<file path="config.mk">
export PLATFORM = ihp-sg13g2
export DESIGN_NAME = dac_update_scheduler
export DESIGN_NICKNAME = d
export VERILOG_FILES = /design/src/rtl/dac_update_scheduler.sv
export SDC_FILE = /design/constraint.sdc
export NUM_CORES = 1
export LEC_CHECK = 0
export BUFFER_PORTS_ARGS = -buffer_cell sg13g2_buf_2
export CORE_UTILIZATION = 25
export CTS_BUF_LIST = sg13g2_buf_2 sg13g2_buf_4 sg13g2_buf_8
export CTS_CLUSTER_DIAMETER = 30
export DETAILED_ROUTE_END_ITERATION = 12
export GPL_ROUTABILITY_DRIVEN = 0
export PLACE_DENSITY = 0.5
export SLEW_MARGIN = 20
export SYNTH_ARGS = -nofsm -noshare
export SYNTH_HDL_FRONTEND = slang
export SYNTH_SLANG_ARGS = --single-unit
</file>
<file path="constraint.sdc">
create_clock -name dataclk_i -period 1.63 [get_ports dataclk_i]
set_input_delay 0.163 -clock dataclk_i [delete_from_list [all_inputs] [get_ports dataclk_i]]
set_output_delay 0.163 -clock dataclk_i [all_outputs]
set_load 0.05 [all_outputs]
</file>
<file path="src/rtl/dac_update_scheduler.sv">
// Shares one DAC serializer across NUM_CH channels: latches the latest word per channel and, on
// each frame tick, dispatches every pending enabled channel once in round-robin order.
module dac_update_scheduler #(
  parameter int unsigned NUM_CH  = 8,
  parameter int unsigned DATA_W  = 16,
  parameter int unsigned TIMEOUT = 64
) (
  input  logic                       dataclk_i,
  input  logic                       reset_ni,
  input  logic                       frame_start_i,
  input  logic [NUM_CH-1:0]          ch_en_i,
  input  logic [NUM_CH-1:0]          upd_req_i,
  input  logic [NUM_CH*DATA_W-1:0]   upd_data_i,
  input  logic                       ser_busy_i,
  input  logic                       ser_done_i,
  input  logic                       err_clr_i,
  output logic                       ser_start_o,
  output logic [$clog2(NUM_CH)-1:0]  ser_ch_o,
  output logic [DATA_W-1:0]          ser_data_o,
  output logic [NUM_CH-1:0]          pending_o,
  output logic                       frame_active_o,
  output logic                       overrun_o,
  output logic                       timeout_err_o
);

  localparam int unsigned ChW  = $clog2(NUM_CH);
  localparam int unsigned CntW = (TIMEOUT > 2) ? $clog2(TIMEOUT) : 1;
  // Last WAIT cycle before abandoning: the flag then shows TIMEOUT cycles after ser_start.
  localparam logic [CntW-1:0] CntLast = CntW'(TIMEOUT - 2);

  typedef enum logic [1:0] {StIdle, StScan, StIssue, StWait} state_e;

  state_e              state_q;
  logic [DATA_W-1:0]   shadow_q [NUM_CH];
  logic [NUM_CH-1:0]   pending_q, pending_d;
  logic [NUM_CH-1:0]   snap_q;
  logic [ChW-1:0]      last_q, sel_q;
  logic [CntW-1:0]     cnt_q;
  logic                frame_active_q, overrun_q, timeout_err_q;

  logic [NUM_CH-1:0]   snap_live;
  logic [NUM_CH-1:0]   sel_oh;
  logic                found;
  logic [ChW-1:0]      pick;
  logic                issue_fire;

  // Rotating priority search starting just after the last served channel.
  always_comb begin
    snap_live = snap_q & ch_en_i;
    found     = 1'b0;
    pick      = '0;
    for (int unsigned k = 1; k <= NUM_CH; k++) begin
      if (!found && snap_live[last_q + ChW'(k)]) begin
        found = 1'b1;
        pick  = last_q + ChW'(k);
      end
    end
  end

  assign sel_oh = NUM_CH'(1) << sel_q;

  // A channel disabled while waiting in ISSUE is dropped rather than sent.
  assign issue_fire = (state_q == StIssue) && !ser_busy_i && ch_en_i[sel_q];

  always_comb begin
    pending_d = pending_q;
    if (issue_fire) pending_d = pending_d & ~sel_oh;
    pending_d = (pending_d | upd_req_i) & ch_en_i;
  end

  always_ff @(posedge dataclk_i or negedge reset_ni) begin
    if (!reset_ni) begin
      state_q        <= StIdle;
      pending_q      <= '0;
      snap_q         <= '0;
      last_q         <= ChW'(NUM_CH - 1);
      sel_q          <= '0;
      cnt_q          <= '0;
      frame_active_q <= 1'b0;
      overrun_q      <= 1'b0;
      timeout_err_q  <= 1'b0;
      for (int unsigned i = 0; i < NUM_CH; i++) shadow_q[i] <= '0;
    end else begin
      pending_q <= pending_d;
      for (int unsigned i = 0; i < NUM_CH; i++) begin
        if (upd_req_i[i] && ch_en_i[i]) shadow_q[i] <= upd_data_i[i*DATA_W +: DATA_W];
      end
      overrun_q     <= (frame_start_i && frame_active_q) || (overrun_q && !err_clr_i);
      timeout_err_q <= timeout_err_q && !err_clr_i;
      snap_q        <= snap_q & ch_en_i;

      unique case (state_q)
        StIdle: begin
          if (frame_start_i) begin
            snap_q         <= pending_q & ch_en_i;
            frame_active_q <= 1'b1;
            state_q        <= StScan;
          end
        end
        StScan: begin
          if (found) begin
            sel_q   <= pick;
            state_q <= StIssue;
          end else begin
            frame_active_q <= 1'b0;
            state_q        <= StIdle;
          end
        end
        StIssue: begin
          if (!ch_en_i[sel_q]) begin
            state_q <= StScan;
          end else if (!ser_busy_i) begin
            snap_q  <= snap_q & ch_en_i & ~sel_oh;
            last_q  <= sel_q;
            cnt_q   <= '0;
            state_q <= StWait;
          end
        end
        StWait: begin
          if (ser_done_i) begin
            state_q <= StScan;
          end else if (cnt_q == CntLast) begin
            timeout_err_q <= 1'b1;
            state_q       <= StScan;
          end else begin
            cnt_q <= cnt_q + 1'b1;
          end
        end
        default: state_q <= StIdle;
      endcase
    end
  end

  assign ser_start_o    = issue_fire;
  assign ser_ch_o       = issue_fire ? sel_q : '0;
  assign ser_data_o     = issue_fire ? shadow_q[sel_q] : '0;
  assign pending_o      = pending_q;
  assign frame_active_o = frame_active_q;
  assign overrun_o      = overrun_q;
  assign timeout_err_o  = timeout_err_q;

endmodule

</file>
# Yosys cells after proc, flatten, opt, wreduce, memory -nomap -nowiden

Cells that the tools add are included.

$add $sub $neg: 8
Order comparisons: 10
Equal/unequal tests: 12
Shift-type cells: 1
Multiplexer cells: 62
Bitwise gates (word level): 9
Reduce and logical (&&, ||, !) cells: 38

Operator list:

| cell                  | count |
|---|---|
| $bmux W16 S3          | 1 |
| $mux W16              | 3 |
| $and A8 B8 Y8         | 5 |
| $lt A3 B4 Y1 const B  | 9 |
| $mux W8               | 4 |
| $bmux W1 S3           | 9 |
| $mux W3               | 9 |
| $mux W6               | 4 |
| $mux W1               | 22 |
| $logic_and A1 B1 Y1   | 20 |
| $pmux W8 S2           | 1 |
| $add A3 B3 Y3 const B | 4 |
| $mux W2               | 6 |
| $pmux W6 S2           | 1 |
| $ne A2 B2 Y1 const B  | 5 |
| $logic_not A1 Y1      | 9 |
| $reduce_and A3 Y1     | 3 |
| $not A8 Y8            | 1 |
| $or A8 B8 Y8          | 1 |
| $pmux W2 S4           | 1 |
| $shl A1 B3 Y8 const A | 1 |
| $add A3 B2 Y3 const B | 2 |
| $add A6 B1 Y6 const B | 1 |
| $eq A6 B6 Y1 const B  | 1 |
| other kinds (14)      | 17 |

Bits in registers: 161
Input bits: 150
Output and inout bits: 31
Word-level logic and storage cells: 157

# Logic depth before layout (Yosys ltp)

Gate-level depths: netlist of the first run.

Word-level depth: 27
Mapped depth: 11
Mapped depth without buffers: 7

# Worst setup path after synthesis of the first run

Ideal clock, no wire load.

Path type: flip-flop to output port
Start point: register sel_q[1]
End point: output ser_data_o[7]
Data arrival time: 1440 ps
Required time: 1467 ps
Slack: 27 ps
Cell stages (with the launch flop): 7
Buffers on the path: 2
Path through: dfrbpq_1 > buf_2 > buf_1 > mux4_1 > nor2b_1 > a21oi_1 > nor2_1

Cells in the longest elaborated chain, start to end: 5
Elaborated cells on any way between the ends: 8
Classes of those cells: mux: 6; bitwise: 1; reduce/logical: 1

Ends and longest elaborated chain:

| what                                         | line | RTL |
|---|---|---|
| start: declaration                           | 37   | `logic [ChW-1:0] last_q, sel_q;` |
| start signal: assignment                     | 102  | `sel_q <= pick;` |
| $not A3 Y4 (implied by the code)             | 136  | `assign ser_data_o = issue_fire ? shadow_q[sel_q] : '0;` |
| $bmux W16 S3                                 | 136  |  |
| $mux W16 (implied by the code) (2 in series) | 136  |  |
| $mux W16 *                                   | 136  |  |
| end: declaration                             | 19   | `output logic [DATA_W-1:0] ser_data_o,` |

Every way passes the cells marked *; elsewhere a longest branch is shown, timed or not. The select of a mux whose other input is x is not followed.

# Worst setup path in the final report of the first run

Start point: register sel_q[1]
End point: output ser_ch_o[1]

Cells in the longest elaborated chain, start to end: 4

Ends and longest elaborated chain:

| what                          | line | RTL |
|---|---|---|
| $bmux W1 S3                   | 63   | `assign issue_fire = (state_q == StIssue) && !ser_busy_i && ch_en_i[sel_q];` |
| $mux W1 (implied by the code) | 63   |  |
| $logic_and A1 B1 Y1           | 63   |  |
| $mux W3 *                     | 135  | `assign ser_ch_o = issue_fire ? sel_q : '0;` |
| end: declaration              | 18   | `output logic [$clog2(NUM_CH)-1:0] ser_ch_o,` |

Marks and branches as above.

==> results of run 1 <==
## cell type report
| class | count | area, um2 |
|---|---|---|
| clock buffer | 49 | 1156 |
| timing repair buffer | 307 | 3172 |
| fill | 3939 | 41700 |
| sequential | 161 | 7896 |
| multi-input combinational | 449 | 6829 |
| inverter | 16 | 96.16 |
| clock inverter | 1 | 5.443 |
## cells in the final DEF (no fill, tap or decap), types with 3 or more instances in the layout
cell      count
a21oi_1      30
xor2_1        3
nand2b_1     13
dfrbpq_1    156
inv_1        14
nand4_1       7
mux2_1      136
nor2b_1      18
o21ai_1      39
buf_4        20
nand2_1      31
nand2_2       9
xnor2_1       4
buf_8        75
buf_1        79
a221oi_1      5
nor3_1        6
nand3_1      10
a21o_1        6
nor2_1       24
a22oi_1       5
buf_2       180
nor2_2       16
dfrbpq_2      5
and2_1       24
mux4_1       48
and2_2        4
## worst register-to-register path, delay by kind of cell (launching register included)
family          cells  stage delay, ns
mux                 2            0.43
buf+inv             3            0.29
simple gates        2            0.29
flops               1            0.23
compound gates      2            0.18
## kinds of logic after synthesis
logic type      share of synthesized area (%)
mux                                     28.14
simple gates                            9.389
flops                                   51.21
compound gates                          5.500
buf+inv                                 5.101
xor+xnor                               0.6597
## power by group through the flow
stage / Clock [W] / Combinational [W] / Sequential [W]
after floorplan: 0 / 0.00295 / 0.00631
after global placement: 0 / 0.00380 / 0.00641
after detailed placement: 0 / 0.00380 / 0.00641
after CTS: 0.00347 / 0.00396 / 0.00639
after global routing: 0.00366 / 0.00440 / 0.00644
final: 0.00343 / 0.00410 / 0.00638
## synth_stat cells
master / number / area, um2
mux2_2: 1 / 19.96
buf_4: 5 / 72.58
nand2_1: 36 / 261.3
dfrbpq_1: 161 / 7887
and3_1: 2 / 25.40
nor2_2: 1 / 10.89
xor2_1: 3 / 43.55
xnor2_1: 4 / 58.06
nand2_2: 4 / 43.55
inv_1: 13 / 70.76
and2_2: 2 / 21.77
nor4_1: 1 / 10.89
buf_8: 13 / 306.6
mux2_1: 137 / 2486
inv_2: 3 / 21.77
or2_1: 1 / 9.072
nor2_1: 39 / 283.0
mux4_1: 48 / 1829
nand3_1: 10 / 90.72
o21ai_1: 39 / 353.8
a21oi_1: 32 / 290.3
nand3b_1: 1 / 12.70
nor3_1: 6 / 54.43
buf_1: 35 / 254.0
a21o_1: 6 / 76.20
a22oi_1: 5 / 54.24
buf_2: 5 / 45.36
or4_1: 2 / 29.03
and2_1: 26 / 235.9
nand4_1: 7 / 76.20
a221oi_1: 5 / 72.58
dlygate4sd2_1: 1 / 14.52
nor2b_1: 18 / 163.3
nand2b_1: 13 / 117.9
## per-stage QoR
| step | std cells | power [W] | hold WS, ns |
|---|---|---|---|
| detailed placement | 912 | 0.01022 | 0.2923 |
| global placement | 912 | 0.01021 | 0.2912 |
| CTS | 964 | 0.01382 | 0.008507 |
| floorplan | 685 | 0.009261 | 0.2495 |
| global route | 983 | 0.01450 | 0.001090 |
| finish | 983 | 0.01391 | 0.03079 |
## path summary, 6_finish.rpt
path,from,end,cells past startpoint
max,sel_q[1],ser_ch_o[1],6
min,upd_req_i[7],pending_o[7],3
max reg2reg,last_q[0],sel_q[2],9
min reg2reg,timeout_err_o,timeout_err_o,2
max in group asynchronous,reset_ni,sel_q[1],3
min in group asynchronous,reset_ni,shadow_q[31],2
## routing by layer
metal / global-route usage (%) / up-vias
Metal3: 11.04 / 90
Metal5: 0 / -
Metal1: - / 3251
Metal4: 0.09112 / 2
Metal2: 14.98 / 2883
## repair_timing
item | in CTS | in global routing
setup buffers | 2 | 19
hold buffers | 0 | 1
hold endpoints to repair | 0 | 1
endpoints found under the setup margin | 22 | 22
resized for setup | 55 | 40
pin swaps | 1 | 12
## flip-flops by register name (all words and copies together) (netlist names), 2 cells and up
register and cells:
shadow_q 128, snap_q 8, sel_q 3, pending_o 8, cnt_q 6, state_q 2, last_q 3
==> run_results.csv, run 1 <==
group,metric,value,unit
run_status,outcome,"finished with violations",
run_status,failed_checks,"max-fanout violations",
global_routing,overflow,0,
routing,wl_metal3,18590,um
floorplanning,die-height,283.2,um
placed_design,port_buffers,180,
placed_design,postPlaceCellArea,0.01728,mm2
pwr,power_density,726.3,mW/mm2
worst_setup_path,path_common_cell,"buf_4",
routing,vias,6226,
clocking,cts_sinks,161,
clocking,tritoncts,"done",
routing,drt-pass1-iter-count,4,
placed_design,place_ws,-0.04741,ns
synth,syn-cell-area,0.01540,mm2
global_routing,grt_pass1_vias,6911,
routing,drt-initial-drc-count,360,
cells_and_area,fin_area,0.01915,mm2
sta,setup_viol,0,
sta,max-slew-margin-rel,80.52,%
sta,worst_pin_slew,0.4884,ns
pwr,power_switching,0.003293,W
routing,wl_metal2,20280,um
routing,via_per_inst,6.334,
sta,rsz0062_at_grt,"true",
sta,drv_fanout,1,
pwr,irDropWorstVdd,6527,uV
hold_path,hp-class,"input port to register",
placed_design,dpl.hpwl,32110,um
worst_setup_path,required,1.47,ns
worst_setup_path,path_cells,"mux4_1 -> mux2_1 -> nand2_2 -> buf_4 -> nor2_1 -> buf_4",
sta,fin_setup_tns,0,ns
synth,synth_cells,685,
clocking,insertion_delay,0.31,ns
synth,ys_warn_count,1,
clocking,clockRootBuffer,"buf_8",
worst_setup_path,cp_num_buf_inv,2,
floorplanning,tap_cells,0,
floorplanning,die_area,0.08021,mm2
global_routing,grt.total_usage,6.437,%
global_routing,antenna_found_initial,0,
cells_and_area,insertedDiodeCount,0,
sta,finClkSkew,0.004881,ns
pwr,combPwrFrac,29.4,%
floorplanning,die_x,283.2,um
worst_setup_path,end_kind,"output port",
clocking,cts-htree-levels,5,
sta,report.final.slew_viol_count,0,
floorplanning,io_pins,181,
run,cap_violations,0,
worst_setup_path,cp_slowest_cell,"mux4_1",
sta,fin_crit,1.589,ns
synth,yosysSeqAreaShare,51.21,%
routing,wl_per_cell,40.21,um
worst_setup_path,rrSetupSlack,0.09,ns
sta,period_share,97.48,%
floorplanning,num_rows,65,
worst_setup_path,crit_type,"register to output port",
routing,wirelength,39530,um
worst_setup_path,worstPathArrival,1.43,ns
synth,ys_types,34,
worst_setup_path,crit_fanout,5,
routing,drc,0,
sta,finalWorstSetupSlack,0.04102,ns
pwr,intPower,0.01062,W
pwr,clockPowerShare,24.7,%
routing,ant_nets,0,
worst_setup_path,startpoint_type,"register",
routing,topRoutingLayerUsed,"Metal5",
worst_setup_path,max_stage_delay,0.24,ns
routing,dr_wl_metal4,642,um
cells_and_area,nets,1134,
pwr,p_leak,2747,nW
sta,finalHoldViolCount,0,
global_routing,grt_max_degree,17,
clocking,clk_pin_slew,0.03,ns
cells_and_area,area_growth,24.36,%
cells_and_area,drive_above_1_share,32.35,%
floorplanning,coreArea,0.06086,mm2
worst_setup_path,cpLargestDelayFamily,"multiplexers",
synth,ys_ff_latch,161,
global_routing,grt_pass1_wl,56130,um
floorplanning,initial_utilization,25.31,%
sta,fmax,629.3,MHz
synth,synth_nets,835,
clocking,cts_buffers,49,
cells_and_area,fin_util,31.48,%
pwr,swShare,23.67,%
synth,syn_area_per_cell,22.49,um2
pwr,seq_power_share,45.9,%
clocking,cts_buffer_depth,3,
(Power assumes the default switching activity.)
==> inputs of run 2 (changes only) <==
--- a/config.mk
+++ b/config.mk
@@ -12,6 +12,7 @@
 export DETAILED_ROUTE_END_ITERATION = 12
 export GPL_ROUTABILITY_DRIVEN = 0
 export PLACE_DENSITY = 0.5
+export RECOVER_POWER = 50
 export SLEW_MARGIN = 20
 export SYNTH_ARGS = -nofsm -noshare
 export SYNTH_HDL_FRONTEND = slang
==> run 2 against run 1 <==
Effect of this change: the flow still finishes with violations (max-fanout violations); flip-flop and latch count unchanged; via count decreased by 0.13%; first-iteration DRC count increased by 3.1%; non-clock buffer count unchanged; power about the same; global-route usage unchanged; largest cell class unchanged; count of clock-buffer cells in the layout unchanged.
==> run_results.csv, run 2 (synthesized netlist as in run 1, its figures left out) <==
group,metric,value,unit
run_status,outcome,"finished with violations",
run_status,failed_checks,"max-fanout violations",
worst_setup_path,end_kind,"output port",
worst_setup_path,path_cells,"mux4_1 -> mux2_1 -> nand2_2 -> buf_4 -> nor2_1 -> buf_4",
sta,whs,0.03068,ns
cells_and_area,insertedDiodeCount,0,
sta,fin_crit,1.591,ns
worst_setup_path,startpoint_type,"register",
worst_setup_path,cp_num_buf_inv,2,
worst_setup_path,max_stage_delay,0.24,ns
worst_setup_path,rrSetupSlack,0.08,ns
run,cap_violations,0,
routing,drt-pass1-iter-count,4,
routing,drt-initial-drc-count,371,
worst_setup_path,crit_type,"register to output port",
floorplanning,initial_utilization,25.31,%
cells_and_area,mostFrequentLayoutCells,"buf_2, dfrbpq_1, mux2_1, buf_1, buf_8",
placed_design,placed_cells,912,
sta,fmax,628.7,MHz
cells_and_area,nets,1134,
routing,wl_per_cell,40.25,um
cells_and_area,regMostFlops,"shadow_q",
clocking,cts_sinks,161,
floorplanning,die-height,283.2,um
cells_and_area,largest_reg_flops,128,
worst_setup_path,worstPathArrival,1.43,ns
global_routing,grt_pass1_vias,6911,
global_routing,grt.total_usage,6.437,%
cells_and_area,layout_commonest_cell,"buf_2",
floorplanning,die_x,283.2,um
global_routing,overflow,0,
cells_and_area,layout.cells.non_filler,983,
sta,max-slew-margin-rel,80.46,%
clocking,cts_buffers,49,
sta,finalHoldViolCount,0,
clocking,tritoncts,"done",
sta,finClkSkew,0.004737,ns
floorplanning,die_area,0.08021,mm2
cells_and_area,drive_above_1_share,31.33,%
pwr,irDropWorstVdd,6535,uV
sta,drv_fanout,1,
worst_setup_path,crit_fanout,5,
pwr,total_power,0.01391,W
worst_setup_path,cpLargestDelayFamily,"multiplexers",
placed_design,dpl.hpwl,32110,um
routing,drc,0,
sta,rsz0062_at_grt,"true",
clocking,clk_pin_slew,0.03,ns
clocking,cts_buffer_depth,3,
global_routing,antenna_found_initial,0,
routing,wirelength,39560,um
floorplanning,io_pins,181,
routing,via_per_inst,6.326,
cells_and_area,area_growth,24.15,%
routing,ant_nets,0,
sta,report.final.slew_viol_count,0,
clocking,clockRootBuffer,"buf_8",
placed_design,port_buffers,180,
clocking,cts-htree-levels,5,
pwr,p_leak,2748,nW
pwr,power_density,727.7,mW/mm2
worst_setup_path,required,1.47,ns
global_routing,grt_max_degree,17,
floorplanning,num_rows,65,
sta,setup_viol,0,
floorplanning,coreArea,0.06086,mm2
floorplanning,tap_cells,0,
clocking,insertion_delay,0.31,ns
sta,period_share,97.59,%
sta,worst_pin_slew,0.4900,ns
hold_path,hp-class,"input port to register",
global_routing,grt_pass1_wl,56130,um
worst_setup_path,cp_slowest_cell,"mux4_1",
worst_setup_path,path_common_cell,"buf_4",
routing,vias,6218,
-- run 2: cell type report --
cell class                 count  area [um2]
clock inverter                 1       5.443
clock buffer                  49        1156
timing repair buffer         307        3139
sequential                   161        7896
multi-input combinational    449        6829
fill                        3941       41730
inverter                      16       96.16
-- run 2: routing by layer --
metal | share of wire (%) | wire length (um) | track usage (%)
Metal2 | 52 | 20440 | 14.98
Metal3 | 47 | 18570 | 11.04
Metal4 | 1.4 | 552 | 0.09112
Metal5 | 0 | 0 | 0
-- run 2: through the flow --
step | util, % | worst slack [ns] | TNS, ns | cell area (um2)
2_1_floorplan | - | 0.02717 | 0 | 15400
3_3_place_gp | 28.40 | -0.06054 | -0.1558 | 17280
3_5_place_dp | 28.40 | -0.04741 | -0.08886 | 17280
4_1_cts | 30.83 | 0.0005377 | 0 | 18760
5_1_grt | 31.42 | -0.05075 | -0.2837 | 19120
6_report | 31.42 | 0.03929 | 0 | 19120
-- run 2: worst register-to-register path, delay by kind of cell (launching register included) --
| family | cells | stage delay, ns |
|---|---|---|
| and+or+nand+nor | 3 | 0.43 |
| muxes | 2 | 0.33 |
| buffers and inverters | 3 | 0.28 |
| DFF | 1 | 0.21 |
| AOI/OAI and AO/OA | 2 | 0.17 |
-- run 2: path summary, 6_finish.rpt --
check | startpoint | cells past startpoint | endpoint
max reg2reg | snap_q[0] | 10 | sel_q[2]
min in group asynchronous | reset_ni | 2 | shadow_q[31]
min | upd_req_i[7] | 3 | pending_o[7]
min reg2reg | timeout_err_o | 2 | timeout_err_o
max | sel_q[1] | 6 | ser_ch_o[1]
max in group asynchronous | reset_ni | 4 | pending_o[1]
-- run 2: repair_timing --
item | in CTS | in global routing
setup buffers | 2 | 19
hold endpoints to repair | 0 | 1
gates resized for setup | 55 | 40
pin swaps | 1 | 12
endpoints found under the setup margin | 22 | 22
hold buffers | 0 | 1
-- run 2: power breakdown --
group	switching, W	internal [W]
sequential	0.000309	0.00607
combinational	0.00176	0.00234
clock	0.00123	0.00220
